===== src/rtl/dmem_arb_pkg.sv =====
// rtl/dmem_arb_pkg.sv - shared types and constants for the data-memory arbiter
package dmem_arb_pkg;

    localparam int NUM_REQ = 2;

    typedef logic [1:0] size_t;

    localparam size_t SIZE_BYTE = 2'b00;
    localparam size_t SIZE_HALF = 2'b01;
    localparam size_t SIZE_WORD = 2'b11;

    typedef logic req_id_t;

endpackage


===== src/rtl/dmem_arbiter_if.sv =====
// rtl/dmem_arbiter_if.sv - requester-side and memory-side bus interfaces
interface dmem_req_if #(
    parameter int MEM_WIDTH  = 8,
    parameter int DATA_WIDTH = 32
);
    import dmem_arb_pkg::*;

    logic                  req;
    logic                  we;
    logic                  lock;
    logic [MEM_WIDTH-1:0]  addr;
    logic [DATA_WIDTH-1:0] wdata;
    size_t                 size;
    logic                  gnt;
    logic                  rvalid;
    logic [DATA_WIDTH-1:0] rdata;

    modport master (output req, we, lock, addr, wdata, size, input gnt, rvalid, rdata);
    modport slave  (input req, we, lock, addr, wdata, size, output gnt, rvalid, rdata);
endinterface

interface dmem_mem_if #(
    parameter int MEM_WIDTH  = 8,
    parameter int DATA_WIDTH = 32
);
    import dmem_arb_pkg::*;

    logic [MEM_WIDTH-1:0]  addr;
    logic [DATA_WIDTH-1:0] wdata;
    logic                  we;
    logic                  re;
    size_t                 size;
    logic [DATA_WIDTH-1:0] rdata;

    modport master (output addr, wdata, we, re, size, input rdata);
    modport slave  (input addr, wdata, we, re, size, output rdata);
endinterface


===== src/rtl/dmem_arbiter_rr_picker.sv =====
// rtl/dmem_arbiter_rr_picker.sv - two-way round-robin one-hot grant picker
module rr_picker
    import dmem_arb_pkg::*;
(
    input  logic [NUM_REQ-1:0] elig,
    input  req_id_t            rr_last,
    output logic [NUM_REQ-1:0] gnt
);

    always_comb begin
        gnt = elig;
        // On a tie the requester that did not win last time goes next.
        if (&elig) begin
            gnt           = '0;
            gnt[~rr_last] = 1'b1;
        end
    end

endmodule


===== src/rtl/dmem_arbiter.sv =====
// rtl/dmem_arbiter.sv - shares one data-memory port between core and loader
module dmem_arbiter
    import dmem_arb_pkg::*;
#(
    parameter int MEM_WIDTH  = 8,
    parameter int DATA_WIDTH = 32
) (
    input  logic        clk,
    input  logic        rst,
    dmem_req_if.slave   r0,
    dmem_req_if.slave   r1,
    dmem_mem_if.master  mem
);

    logic [NUM_REQ-1:0]    req;
    logic [NUM_REQ-1:0]    we;
    logic [NUM_REQ-1:0]    lock;
    logic [NUM_REQ-1:0]    elig;
    logic [NUM_REQ-1:0]    gnt;
    logic [MEM_WIDTH-1:0]  addr  [NUM_REQ];
    logic [DATA_WIDTH-1:0] wdata [NUM_REQ];
    size_t                 size  [NUM_REQ];
    logic                  gnt_any;
    req_id_t               gnt_id;

    req_id_t rr_last_q,    rr_last_d;
    logic    rd_pend_q,    rd_pend_d;
    req_id_t rd_owner_q,   rd_owner_d;
    logic    lock_act_q,   lock_act_d;
    req_id_t lock_owner_q, lock_owner_d;

    assign req   = {r1.req,   r0.req};
    assign we    = {r1.we,    r0.we};
    assign lock  = {r1.lock,  r0.lock};
    assign addr  = '{r0.addr,  r1.addr};
    assign wdata = '{r0.wdata, r1.wdata};
    assign size  = '{r0.size,  r1.size};

    // Registered lock state is used so a release never opens the port in the same cycle.
    assign elig[0] = req[0] && (!lock_act_q || (lock_owner_q == 1'b0));
    assign elig[1] = req[1] && (!lock_act_q || (lock_owner_q == 1'b1));

    rr_picker u_picker (
        .elig    (elig),
        .rr_last (rr_last_q),
        .gnt     (gnt)
    );

    assign gnt_any = |gnt;
    assign gnt_id  = gnt[1];
    assign r0.gnt  = gnt[0];
    assign r1.gnt  = gnt[1];

    always_comb begin
        mem.addr  = '0;
        mem.wdata = '0;
        mem.size  = '0;
        mem.we    = 1'b0;
        mem.re    = 1'b0;
        if (gnt_any) begin
            mem.addr  = addr[gnt_id];
            mem.wdata = wdata[gnt_id];
            mem.size  = size[gnt_id];
            mem.we    = we[gnt_id];
            mem.re    = !we[gnt_id];
        end
    end

    always_comb begin
        rr_last_d    = gnt_any ? gnt_id : rr_last_q;
        rd_pend_d    = gnt_any && !we[gnt_id];
        rd_owner_d   = gnt_any ? gnt_id : rd_owner_q;
        lock_act_d   = lock_act_q;
        lock_owner_d = lock_owner_q;
        if (lock_act_q && !lock[lock_owner_q]) begin
            lock_act_d = 1'b0;
        end
        if (gnt_any && lock[gnt_id]) begin
            lock_act_d   = 1'b1;
            lock_owner_d = gnt_id;
        end
    end

    always_ff @(posedge clk or negedge rst) begin
        if (!rst) begin
            rr_last_q    <= 1'b1;
            rd_pend_q    <= 1'b0;
            rd_owner_q   <= 1'b0;
            lock_act_q   <= 1'b0;
            lock_owner_q <= 1'b0;
        end else begin
            rr_last_q    <= rr_last_d;
            rd_pend_q    <= rd_pend_d;
            rd_owner_q   <= rd_owner_d;
            lock_act_q   <= lock_act_d;
            lock_owner_q <= lock_owner_d;
        end
    end

    // Synchronous memory presents read data in the cycle after the grant; steer it to the issuer.
    assign r0.rvalid = rd_pend_q && (rd_owner_q == 1'b0);
    assign r1.rvalid = rd_pend_q && (rd_owner_q == 1'b1);
    assign r0.rdata  = r0.rvalid ? mem.rdata : '0;
    assign r1.rdata  = r1.rvalid ? mem.rdata : '0;

endmodule


===== src/flat_wrapper.sv =====
// flat-port wrapper written by rule: the top's interface ports become plain ports
module dmem_arbiter_flat import dmem_arb_pkg::*;
#(
    parameter int MEM_WIDTH  = 8,
    parameter int DATA_WIDTH = 32
)
  (clk, rst, r0_req, r0_we, r0_lock, r0_addr, r0_wdata, r0_size, r0_gnt, r0_rvalid, r0_rdata, r1_req, r1_we, r1_lock, r1_addr, r1_wdata, r1_size, r1_gnt, r1_rvalid, r1_rdata, mem_addr, mem_wdata, mem_we, mem_re, mem_size, mem_rdata);
  dmem_req_if #(.MEM_WIDTH(MEM_WIDTH), .DATA_WIDTH(DATA_WIDTH)) r0_i ();
  dmem_req_if #(.MEM_WIDTH(MEM_WIDTH), .DATA_WIDTH(DATA_WIDTH)) r1_i ();
  dmem_mem_if #(.MEM_WIDTH(MEM_WIDTH), .DATA_WIDTH(DATA_WIDTH)) mem_i ();
  input  logic clk;
  input  logic rst;
  input wire logic [$bits(r0_i.req)-1:0] r0_req;
  input wire logic [$bits(r0_i.we)-1:0] r0_we;
  input wire logic [$bits(r0_i.lock)-1:0] r0_lock;
  input wire logic [$bits(r0_i.addr)-1:0] r0_addr;
  input wire logic [$bits(r0_i.wdata)-1:0] r0_wdata;
  input wire logic [$bits(r0_i.size)-1:0] r0_size;
  output wire logic [$bits(r0_i.gnt)-1:0] r0_gnt;
  output wire logic [$bits(r0_i.rvalid)-1:0] r0_rvalid;
  output wire logic [$bits(r0_i.rdata)-1:0] r0_rdata;
  input wire logic [$bits(r1_i.req)-1:0] r1_req;
  input wire logic [$bits(r1_i.we)-1:0] r1_we;
  input wire logic [$bits(r1_i.lock)-1:0] r1_lock;
  input wire logic [$bits(r1_i.addr)-1:0] r1_addr;
  input wire logic [$bits(r1_i.wdata)-1:0] r1_wdata;
  input wire logic [$bits(r1_i.size)-1:0] r1_size;
  output wire logic [$bits(r1_i.gnt)-1:0] r1_gnt;
  output wire logic [$bits(r1_i.rvalid)-1:0] r1_rvalid;
  output wire logic [$bits(r1_i.rdata)-1:0] r1_rdata;
  output wire logic [$bits(mem_i.addr)-1:0] mem_addr;
  output wire logic [$bits(mem_i.wdata)-1:0] mem_wdata;
  output wire logic [$bits(mem_i.we)-1:0] mem_we;
  output wire logic [$bits(mem_i.re)-1:0] mem_re;
  output wire logic [$bits(mem_i.size)-1:0] mem_size;
  input wire logic [$bits(mem_i.rdata)-1:0] mem_rdata;
  assign r0_i.req = r0_req;
  assign r0_i.we = r0_we;
  assign r0_i.lock = r0_lock;
  assign r0_i.addr = r0_addr;
  assign r0_i.wdata = r0_wdata;
  assign r0_i.size = r0_size;
  assign r0_gnt = r0_i.gnt;
  assign r0_rvalid = r0_i.rvalid;
  assign r0_rdata = r0_i.rdata;
  assign r1_i.req = r1_req;
  assign r1_i.we = r1_we;
  assign r1_i.lock = r1_lock;
  assign r1_i.addr = r1_addr;
  assign r1_i.wdata = r1_wdata;
  assign r1_i.size = r1_size;
  assign r1_gnt = r1_i.gnt;
  assign r1_rvalid = r1_i.rvalid;
  assign r1_rdata = r1_i.rdata;
  assign mem_addr = mem_i.addr;
  assign mem_wdata = mem_i.wdata;
  assign mem_we = mem_i.we;
  assign mem_re = mem_i.re;
  assign mem_size = mem_i.size;
  assign mem_i.rdata = mem_rdata;
  dmem_arbiter #(.MEM_WIDTH(MEM_WIDTH), .DATA_WIDTH(DATA_WIDTH)) u_core (.clk(clk), .rst(rst), .r0(r0_i), .r1(r1_i), .mem(mem_i));
endmodule

===== config.mk =====
export PLATFORM = ihp-sg13g2
export DESIGN_NAME = dmem_arbiter_flat
export DESIGN_NICKNAME = d
export VERILOG_FILES = /design/src/rtl/dmem_arb_pkg.sv /design/src/rtl/dmem_arbiter_if.sv /design/src/rtl/dmem_arbiter_rr_picker.sv /design/src/rtl/dmem_arbiter.sv /design/src/flat_wrapper.sv
export SDC_FILE = /design/constraint.sdc
export NUM_CORES = 1
export LEC_CHECK = 0
export ABC_AREA = 1
export BUFFER_PORTS_ARGS = -buffer_cell sg13g2_buf_2
export CORE_UTILIZATION = 33
export CTS_CLUSTER_DIAMETER = 150
export CTS_CLUSTER_SIZE = 7
export DETAILED_ROUTE_END_ITERATION = 8
export PLACE_DENSITY = 0.84
export SYNTH_ARGS = -nofsm -noshare
export SYNTH_HDL_FRONTEND = slang
export SYNTH_SLANG_ARGS = --single-unit

===== constraint.sdc =====
create_clock -name clk -period 1 [get_ports clk]
set_input_delay 0.05 -clock clk [delete_from_list [all_inputs] [get_ports clk]]
set_output_delay 0.05 -clock clk [all_outputs]
set_load 0.02 [all_outputs]

; ---- Word level (Yosys, flattened, before mapping)
; Index checks and enable logic that the tools add are counted.
[word_totals]
out_inout_bits = 112
reg_bits = 5
[classes]
muxes = 27
reduce_logical = 16
order_cmp = 5
bitwise = 4
[ops]
columns = cell, count
row1 = two-way mux 32 bit, 6
row2 = two-way mux 8 bit, 4
row3 = two-way mux 1 bit, 11
row4 = two-way mux 2 bit, 5
row5 = logical AND 1 bit, 8
row6 = "less-than comparator 1 x 2 -> 1 bit, second input constant", 3
row7 = zero test 1 bit, 3
row8 = NOT 1 bit, 3
row9 = "greater-or-equal comparator 2 bit, second input constant", 1
row10 = logical OR 1 bit, 2
row11 = NOT 1 -> 2 bit, 1
row12 = AND reduction 2 bit, 1
row13 = nonzero test 2 bit, 1
row14 = OR reduction 2 bit, 1
row15 = demux 1 bit (select 1 bit), 1
row16 = "greater-or-equal comparator 1 bit, second input constant", 1

; ---- Longest topological paths before layout
; Gate-level depths: netlist of the first run.
[depth]
ltp_word = 11
mapped_depth = 8

; ---- Hierarchy
; Synthesis of the first run repeated with hierarchy kept, for this count alone.
[unflattened]
cells_unflattened = 279
area_unflattened_um2 = 2427.7
[by_module_without_submodules]
columns = module, seq_area_each_um2, cells_each, area_each_um2, n_inst
row1 = dmem_arbiter, 244.9, 274, 2382.3, 1
row2 = rr_picker, 0.0, 5, 45.4, 1

; ---- Worst setup path after synthesis of the first run
; Ideal clock, no wire load.
[synth_path]
kind = reg2reg
from = register u_core.lock_owner_q
to = register u_core.rd_pend_q
synth_period_minus_slack_ns = 0.961
t_arrival_ns = 0.789
t_required_ns = 0.828
n_path_buf = 1
slack_ns = 0.039
stages_incl_launch_ff = 8
cell_sequence = dfrbpq_1 nor2_1 nor2b_2 nand2_2 buf_8 nand2_1 nand2_1 nor2b_1
[synth_via]
elab_chain_cells = 9
word_cells_on_any_way = 12
[synth_rtl]
columns = item, line
row1 = start: declaration, dmem_arbiter.sv:30  ; req_id_t lock_owner_q, lock_owner_d;
row2 = start signal: assignment, dmem_arbiter.sv:96  ; lock_owner_q <= lock_owner_d;
row3 = NOT 1 bit, dmem_arbiter.sv:40  ; assign elig[0] = req[0] && (!lock_act_q || (lock_owner_q == 1'b0));
row4 = logical OR 1 bit, dmem_arbiter.sv:40
row5 = logical AND 1 bit, dmem_arbiter.sv:40
row6 = AND reduction 2 bit, dmem_arbiter_rr_picker.sv:13  ; if (&elig) begin
row7 = two-way mux 2 bit *, dmem_arbiter_rr_picker.sv:13
row8 = two-way mux 1 bit (not written as such) (2 in series), dmem_arbiter.sv:71  ; rd_pend_d = gnt_any && !we[gnt_id];
row9 = zero test 1 bit, dmem_arbiter.sv:71
row10 = logical AND 1 bit *, dmem_arbiter.sv:71
row11 = end signal: assignment, dmem_arbiter.sv:93  ; rd_pend_q <= rd_pend_d;
row12 = end: declaration, dmem_arbiter.sv:27  ; logic rd_pend_q, rd_pend_d;
; Every way passes the cells marked *; elsewhere a longest branch is shown, timed or not. The select of a mux whose other input is x is not followed.
; A chain may end at the register's enable or synchronous reset.

; ---- Worst setup path after layout of the first run
[layout_path]
from = register u_core.lock_owner_q
to = output port mem_wdata[28]
[layout_via]
elab_chain_cells = 10
word_cells_on_any_way = 13
[layout_rtl]
columns = item, line
row1 = NOT 1 bit, dmem_arbiter.sv:40
row2 = logical OR 1 bit, dmem_arbiter.sv:40
row3 = logical AND 1 bit, dmem_arbiter.sv:40
row4 = AND reduction 2 bit, dmem_arbiter_rr_picker.sv:13
row5 = two-way mux 2 bit *, dmem_arbiter_rr_picker.sv:13
row6 = NOT 1 -> 2 bit (not written as such), dmem_arbiter.sv:62  ; mem.wdata = wdata[gnt_id];
row7 = two-way mux 32 bit (not written as such) (3 in series), dmem_arbiter.sv:62
row8 = two-way mux 32 bit *, dmem_arbiter.sv:60  ; if (gnt_any) begin
row9 = end: declaration, flat_wrapper.sv:32  ; output wire logic [$bits(mem_i.wdata)-1:0] mem_wdata;
; Marks and branches as above.

==> results of run 1 <==
==> state kept, by name, indices dropped and copies added, names as in the netlist <==
register,cells
u_core.rd_pend_q,1
u_core.rd_owner_q,1
u_core.lock_owner_q,1
u_core.lock_act_q,1
u_core.rr_last_q,1
==> worst max-delay path: cells and delay by family, from the launching register on <==
family / cells / cell delay (ns)
AND/OR/NAND/NOR: 5 / 0.39
flip-flops: 1 / 0.20
buffers and inverters: 4 / 0.34
==> layout make-up <==
| type | count | area [um^2] |
|---|---|---|
| fillers | 320 | 1580 |
| repair buffers | 287 | 3179 |
| inverters | 44 | 270.3 |
| clock buffers | 3 | 43.55 |
| clock inverters | 1 | 5.443 |
| flip-flops and latches | 5 | 248.6 |
| multi-input cells | 217 | 1738 |
==> synthesized netlist by cell type <==
cell type  instances  area, um^2
buf_4              2       29.03
inv_1             43       234.1
nor2_1            65       471.7
or2_1              1       9.072
o21ai_1            2       18.14
dfrbpq_1           5       244.9
nand3_1           47       426.4
buf_8              4       94.35
nand2_1           93       675.0
buf_1             11       79.83
inv_2              1       7.258
nand2b_1           1       9.072
nand2_2            1       10.89
nor2b_1            2       18.14
a21oi_1            3       27.22
buf_2              3       27.22
a22oi_1            1       10.85
nor2b_2            1       12.70
==> stage by stage <==
step,TNS (ns),hold WS (ns)
2_1_floorplan,0,0.1470
3_3_place_gp,0,0.2573
3_5_place_dp,-0.01823,0.2646
4_1_cts,-3.919,0.09102
5_1_grt,-8.368,0.1079
6_report,-4.704,0.1025
==> metal layers <==
layer	routed length (um)	global-route usage [%]	part of all wire [%]
Metal2	6049	25.54	47
Metal3	6357	18.96	50
Metal4	375	0.2639	2.9
Metal5	0	0	0
==> power groups by stage <==
stage	combinational, uW	sequential [uW]	clock (uW)
after CTS	3650	445	174
after global routing	4280	454	190
after detailed placement	3100	433	0
final	4030	447	173
after floorplan	1720	426	0
after global placement	3050	428	0
==> layout by cell type, fill, tap and decap left out, types with 2 or more instances in the layout <==
| master | synthesis | final |
|---|---|---|
| o21ai_1 | 2 | 2 |
| buf_16 | 0 | 9 |
| a21oi_1 | 3 | 2 |
| nand2_1 | 93 | 82 |
| inv_1 | 43 | 43 |
| buf_2 | 3 | 237 |
| buf_4 | 2 | 7 |
| nor2b_1 | 2 | 2 |
| dfrbpq_2 | 0 | 2 |
| dfrbpq_1 | 5 | 3 |
| buf_1 | 11 | 19 |
| nand2_2 | 1 | 12 |
| nor2_1 | 65 | 64 |
| buf_8 | 4 | 18 |
| nand3_1 | 47 | 47 |
==> repair_timing <==
item	CTS	global route
gates resized for setup	39	31
pin swaps	2	5
endpoints found under the setup margin	46	83
setup buffers	8	10
hold endpoints to repair	0	0
==> logic make-up after synthesis <==
logic type | count (synthesis) | synth area share, %
buf+inv | 64 | 19.61
compound gates | 6 | 2.336
simple gates | 211 | 67.87
flops | 5 | 10.18
==> how the worst min path moves through the flow <==
stage / end / from / slack [ns] / depth (start not counted)
finish: u_core.lock_owner_q / rst / 0.10 / 1
global route: u_core.lock_act_q / rst / 0.11 / 1
CTS: u_core.lock_owner_q / r1_lock / 0.09 / 3
detailed placement: u_core.lock_owner_q / r1_lock / 0.26 / 3
global placement: u_core.lock_owner_q / r1_lock / 0.26 / 3
floorplan: u_core.lock_act_q / rst / 0.15 / 0
==> key figures, run 1 <==
Floorplanning
  • Row count: 22
  • Total die area: 0.01449 mm^2
  • I/O pin count: 236
  • Initial Util: 34.05%
  • Core Box Area: 0.007065 mm^2
  • Die width: 120.4 um
  • Tapcells: 0
  • Die height: 120.4 um

Clock network
  • Root Driver: buf_4
  • CTS tree: built
  • Htree depth: 1
  • CTS buffer count: 3
  • Max Root-Sink Buffers: 2
  • CTS Hold Bufs: 0
  • CTS Sinks: 5
  • Clock latency on the worst-skew pair: 0.16 ns
  • Reg clk slew, reported paths: 0.03 ns

Cells and area
  • Core Util, Final: 77.63%
  • Synth-to-layout area growth: 128.0%
  • Post-route insts no fill: 557
  • Fin area: 0.005485 mm^2
  • Final net count: 682
  • # diodes: 0
  • Layout cell share with drive strength beyond 1: 52.06%

Routing
  • DR WL/cell: 22.95 um
  • DRC errors left: 0
  • Vias: 2525
  • DRT iter0 DRCs: 108
  • Drt pass-1 iters: 4
  • Final wirelength: 12780 um
  • Via density: 4.533
  • Final ANT Viol Nets: 0

Global routing
  • Initial antenna violation count: 0
  • Vias in the first global route: 2390
  • Total GRT Usage: 11.01%
  • GR Overflow Total: 0
  • Largest net degree at the start of global routing: 9
  • First-pass GRT wire length: 17320 um

Setup path
  • Worst Setup EP: mem_wdata[28]
  • CP peak stage delay: 0.20 ns
  • Worst setup EP type: output pin
  • Crit-path slowest cell: dfrbpq_2
  • CP startpoint kind: flip-flop
  • Register-to-Register Path Depth: 10
  • WS Path Type: flip-flop to output pin
  • Crit path from: u_core.lock_owner_q
  • CP cell instances: nand2_2 -> nand3_1 -> nand2_2 -> buf_8 -> buf_16 -> buf_16 -> nand3_1 -> nand2_1 -> buf_2
  • RR Endpoint: u_core.rd_pend_q
  • WP data arrival: 1.10 ns
  • CP required: 0.95 ns
  • Source of the worst register-to-register timing path: u_core.lock_act_q
  • FF-to-FF setup slack: 0.03 ns
  • Critical Path Fanout Max: 8

Yosys
  • Syn Inst Count: 286
  • Register area share after synthesis: 10.18%
  • Synthesized net count: 410
  • YS warnings: 1
  • Number of synthesized register bits: 5
  • Per-instance average area after synthesis: 8.412 um^2
  • Yosys cell types: 18
  • Post-Syn Area: 0.002406 mm^2

Status
  • Status: finished with violations
  • Failing checks: negative setup slack

Timing
  • Final Max Slew Viols: 0
  • Min Tclk post-route: 1.148 ns
  • Slew headroom: 95.07%
  • Highest Clock Rate: 871.1 MHz
  • Final period util: 114.8%
  • Endpoints failing setup: 45
  • PnR worst setup slack: -0.1480 ns
  • Pins over their fanout limit: 0
  • Worst Skew: 0.006326 ns
  • RSZ-0062 raised after global routing: true
  • Final hold viol count: 0
  • Tightest Pin Transition: 0.1236 ns

Pwr
  • Comb pwr share: 86.7%
  • Cell Pwr Density: 848.4 mW/mm^2
  • Switch share: 46.22%
  • VDD IR max: 32.59 mV
  • Static leakage: 0.1626 uW
  • Int Pwr: 2502 uW
  • Net Sw Power: 2151 uW
  • Register share of total power: 9.6%
  • Clock network fraction of design power: 3.7%
  • Tot Pwr: 4654 uW

Placed design
  • Post-DP Area: 0.004727 mm^2
  • Cells after DPL: 538
  • Placer Congestion: 0.6241
  • DP HPWL: 11090 um
  • Dpl ws: -0.01823 ns
  • PortBufs: 235

Min path
  • HP Class: input pin to asynchronous set/reset pin

Job
  • Max_cap viols: 0
Note: power is estimated with default switching activity, not from simulation.
==> run 2: changes to the inputs <==
- SETUP_SLACK_MARGIN: not set -> 0.15
==> key figures, run 2 <==
Yosys
  • Post-synth top cells: nand2_1 (93), nor2_1 (65), nand3_1 (47)
  • Syn Inst Count: 286
  • Dominant cell type by area after synthesis: nand2_1
  • Share of the synthesized area in the top cell type: 28.05%
  • Per-instance average area after synthesis: 8.412 um^2
  • Synth top area cells: nand2_1 (28%), nor2_1 (20%), nand3_1 (18%), dfrbpq_1 (10%), inv_1 (9.7%)
  • Number of synthesized register bits: 5
  • Yosys cell types: 18
  • Register area share after synthesis: 10.18%
  • Synthesized net count: 410
  • Cell with the most instances after synthesis: nand2_1
  • Top FF cell, synth: dfrbpq_1
  • Post-Syn Area: 0.002406 mm^2
  • YS warnings: 1

Status
  • Halt point of the flow: global routing (5_1_grt)
  • Error: [ERROR DPL-0038] Utilization greater than 100%, impossible to legalize
  • Status: aborted with a tool error

Floorplanning
  • I/O pin count: 236
  • Die height: 120.4 um
  • Die width: 120.4 um
  • Row count: 22
  • Initial Util: 34.05%

Clock network
  • Htree depth: 1
  • Root Driver: buf_4
  • CTS buffer count: 3
  • CTS Hold Bufs: 0
  • CTS Sinks: 5
  • Max Root-Sink Buffers: 2

Placed design
  • Dpl ws: 0.03929 ns
  • Placer Congestion: 0.6144
  • DP HPWL: 11630 um
  • PortBufs: 235

Global routing
  • Largest net degree at the start of global routing: 9

Timing
  • Worst EP post-GRT repair: mem_addr[1]
  • Worst endpoint pin kind: top-level output
-- run 2: per-stage QoR --
step | setup TNS, ns | hold WS [ns] | utilization [%] | cells | cell area, um^2
floorplan | 0 | 0.1470 | - | 286 | 2578
global placement | 0 | 0.2616 | 68.57 | 538 | 4844
detailed placement | 0 | 0.2692 | 68.57 | 538 | 4844
CTS | -1.896 | 0.1068 | 86.83 | 559 | 6134
-- run 2: what timing repair did --
item	CTS
pin swaps	25
setup buffers	17
endpoints found under the setup margin	95
gates resized for setup	127
-- run 2: kinds of logic after synthesis --
kind of cell           Yosys count  synth area share (%)
AND/OR/NAND/NOR                211                 67.87
flip-flops                       5                 10.18
buffers and inverters           64                 19.61
AO/OA/AOI/OAI                    6                 2.336
==> run 3: changes to the inputs <==
- CORE_AREA: not set -> 18 18 109 112
- CORE_UTILIZATION: 33 -> not set
- CTS_CLUSTER_DIAMETER: 150 -> not set
- CTS_CLUSTER_SIZE: 7 -> not set
- DIE_AREA: not set -> 0 0 127 130
- PLACE_DENSITY: 0.84 -> not set
- PLACE_DENSITY_LB_ADDON: not set -> 0.15
- SETUP_SLACK_MARGIN: 0.15 -> not set
==> key figures, run 3 (same netlist as run 1, synthesis figures left out) <==
Setup path
  • Critical Path Fanout Max: 8
  • Crit path from: u_core.lock_act_q
  • WS Path Type: flip-flop to output pin
  • Delay-heaviest family, CP: simple AND/OR/NAND/NOR gates
  • Worst Setup EP: mem_wdata[30]
  • CP required: 0.95 ns
  • Crit-path slowest cell: dfrbpq_2
  • CP cell instances: nand2_2 -> nand3_1 -> nand2_2 -> buf_8 -> buf_16 -> nand3_1 -> nand2_2 -> buf_8
  • Source of the worst register-to-register timing path: u_core.lock_act_q
  • Crit path depth: 8
  • Worst setup EP type: output pin
  • CP peak stage delay: 0.20 ns
  • FF-to-FF setup slack: 0.01 ns
  • CP startpoint kind: flip-flop
  • Top cell by count, worst path: nand2_2
  • WP data arrival: 1.14 ns
  • Register-to-Register Path Depth: 9
  • Worst Path Buf+Inv: 3
  • RR Endpoint: u_core.rd_pend_q

Cells and area
  • # diodes: 0
  • Flip-flop and latch area: 248.6 um^2
  • Commonest non-fill, non-tap cells in the layout: buf_2 (234), nor2_1 (64), nand2_1 (58)
  • Synth-to-layout area growth: 125.7%
  • Most common cell after layout, fill and taps aside: buf_2
  • Layout cell share with drive strength beyond 1: 56.06%
  • # fillers: 461
  • Final net count: 678
  • Multi-input logic area: 0.001823 mm^2
  • Fin area: 0.005431 mm^2

Global routing
  • Initial antenna violation count: 0
  • Total GRT Usage: 9.638%
  • First-pass GRT wire length: 17550 um
  • Vias in the first global route: 2391
  • Largest net degree at the start of global routing: 9
  • GR Overflow Total: 0

Pwr
  • VDD IR max: 16.64 mV
  • Cell Pwr Density: 838.8 mW/mm^2
  • Clock network fraction of design power: 3.6%
  • Tot Pwr: 4555 uW
  • Switch share: 47.69%
  • Net Sw Power: 2172 uW
  • Comb pwr share: 86.3%
  • Static leakage: 0.2287 uW
  • Int Pwr: 2383 uW
  • Register share of total power: 10.0%

Timing
  • Pins over their fanout limit: 0
  • Slew headroom: 94.01%
  • Endpoints failing setup: 46
  • Min Tclk post-route: 1.191 ns
  • Final Max Slew Viols: 0
  • Final hold viol count: 0
  • Highest Clock Rate: 839.3 MHz
  • Worst Skew: 0.003775 ns
  • PnR worst setup slack: -0.1914 ns
  • Final period util: 119.1%
  • RSZ-0062 raised after global routing: true
  • Tightest Pin Transition: 0.1502 ns

Placed design
  • Post-DP Area: 0.004639 mm^2
  • PortBufs: 235
  • Placer Congestion: 0.6070
  • DP HPWL: 11060 um

Floorplanning
  • Die height: 130 um
  • Core Box Area: 0.008230 mm^2
  • Tapcells: 0
  • I/O pin count: 236
  • Initial Util: 29.23%
  • Die width: 127 um
  • Total die area: 0.01651 mm^2
  • Row count: 24

Job
  • Max_cap viols: 0

Routing
  • Via density: 4.635
  • Vias: 2563
  • DRC errors left: 0
  • Final ANT Viol Nets: 0
  • WL Metal4: 322 um
  • DRT iter0 DRCs: 195
  • Final wirelength: 13290 um
  • Routed length on Metal2: 7197 um
  • Drt pass-1 iters: 4
  • Routed length on Metal3: 5773 um
  • DR WL/cell: 24.04 um

Clock network
  • Reg clk slew, reported paths: 0.03 ns
  • Clock latency on the worst-skew pair: 0.16 ns
  • Htree depth: 1
  • Max Root-Sink Buffers: 2
  • CTS buffer count: 3
  • CTS Sinks: 5
  • CTS tree: built
  • CTS Hold Bufs: 0
  • Root Driver: buf_4

Status
  • Status: finished with violations
  • Failing checks: negative setup slack

Min path
  • HP Class: input pin to asynchronous set/reset pin
## run 3: power by group through the flow
stage               logic [uW]  clock network, uW  registers, uW
finish                    3930                165            458
global route              4200                183            467
CTS                       3400                167            450
detailed placement        3010                  0            438
global placement          3000                  0            429
floorplan                 1720                  0            426
## run 3: stage by stage
stage,setup TNS (ns),cells,setup slack [ns],utilization [%],hold WS (ns)
after floorplan,0,286,0.03888,-,0.1470
after global placement,0,536,0.04868,56.37,0.2654
after detailed placement,-0.1702,536,-0.01859,56.37,0.2658
after CTS,-3.923,552,-0.1074,61.07,0.1087
after global routing,-8.361,553,-0.2322,65.98,0.1058
final,-5.172,553,-0.1914,65.98,0.1131
## run 3: how the worst min path moves through the flow
| stage | start | to | slack [ns] | cells past startpoint |
|---|---|---|---|---|
| 5_1_grt | rst | u_core.lock_owner_q | 0.11 | 1 |
| 3_3_place_gp | rst | u_core.rr_last_q | 0.27 | 1 |
| 4_1_cts | rst | u_core.lock_owner_q | 0.11 | 1 |
| 6_report | rst | u_core.lock_owner_q | 0.11 | 1 |
| 2_1_floorplan | rst | u_core.lock_act_q | 0.15 | 0 |
| 3_5_place_dp | rst | u_core.lock_owner_q | 0.27 | 1 |
## run 3: worst register-to-register path, stage by stage, from the launching register on
cell and delay [ns]:
dfrbpq_2 0.20, inv_2 0.04, nor2_2 0.04, nor2b_2 0.07, nand2_2 0.14, buf_8 0.13
nand2_2 0.04, nand2_2 0.05, nor2b_2 0.07, buf_2 0.09
## run 3: area by class of cell
| class | count | area share, % |
|---|---|---|
| clock inverter | 1 | 0.1002 |
| clock buffer | 3 | 0.8019 |
| sequential | 5 | 4.577 |
| multi-input combinational | 217 | 33.58 |
| inverter | 44 | 4.544 |
| timing repair buffer | 283 | 56.40 |
## run 3: what timing repair did
item                       CTS  global route
pin swaps                    2             9
setup endpoints to repair   46            76
setup buffers               12             2
resized for setup           42            50
## run 3: per-layer routing
layer | up-vias | part of all wire [%] | global-route usage [%]
Metal5 | - | 0 | 0
Metal4 | 0 | 2.4 | 0.2508
Metal3 | 58 | 43 | 15.07
Metal2 | 1113 | 54 | 24.19
Metal1 | 1392 | - | -
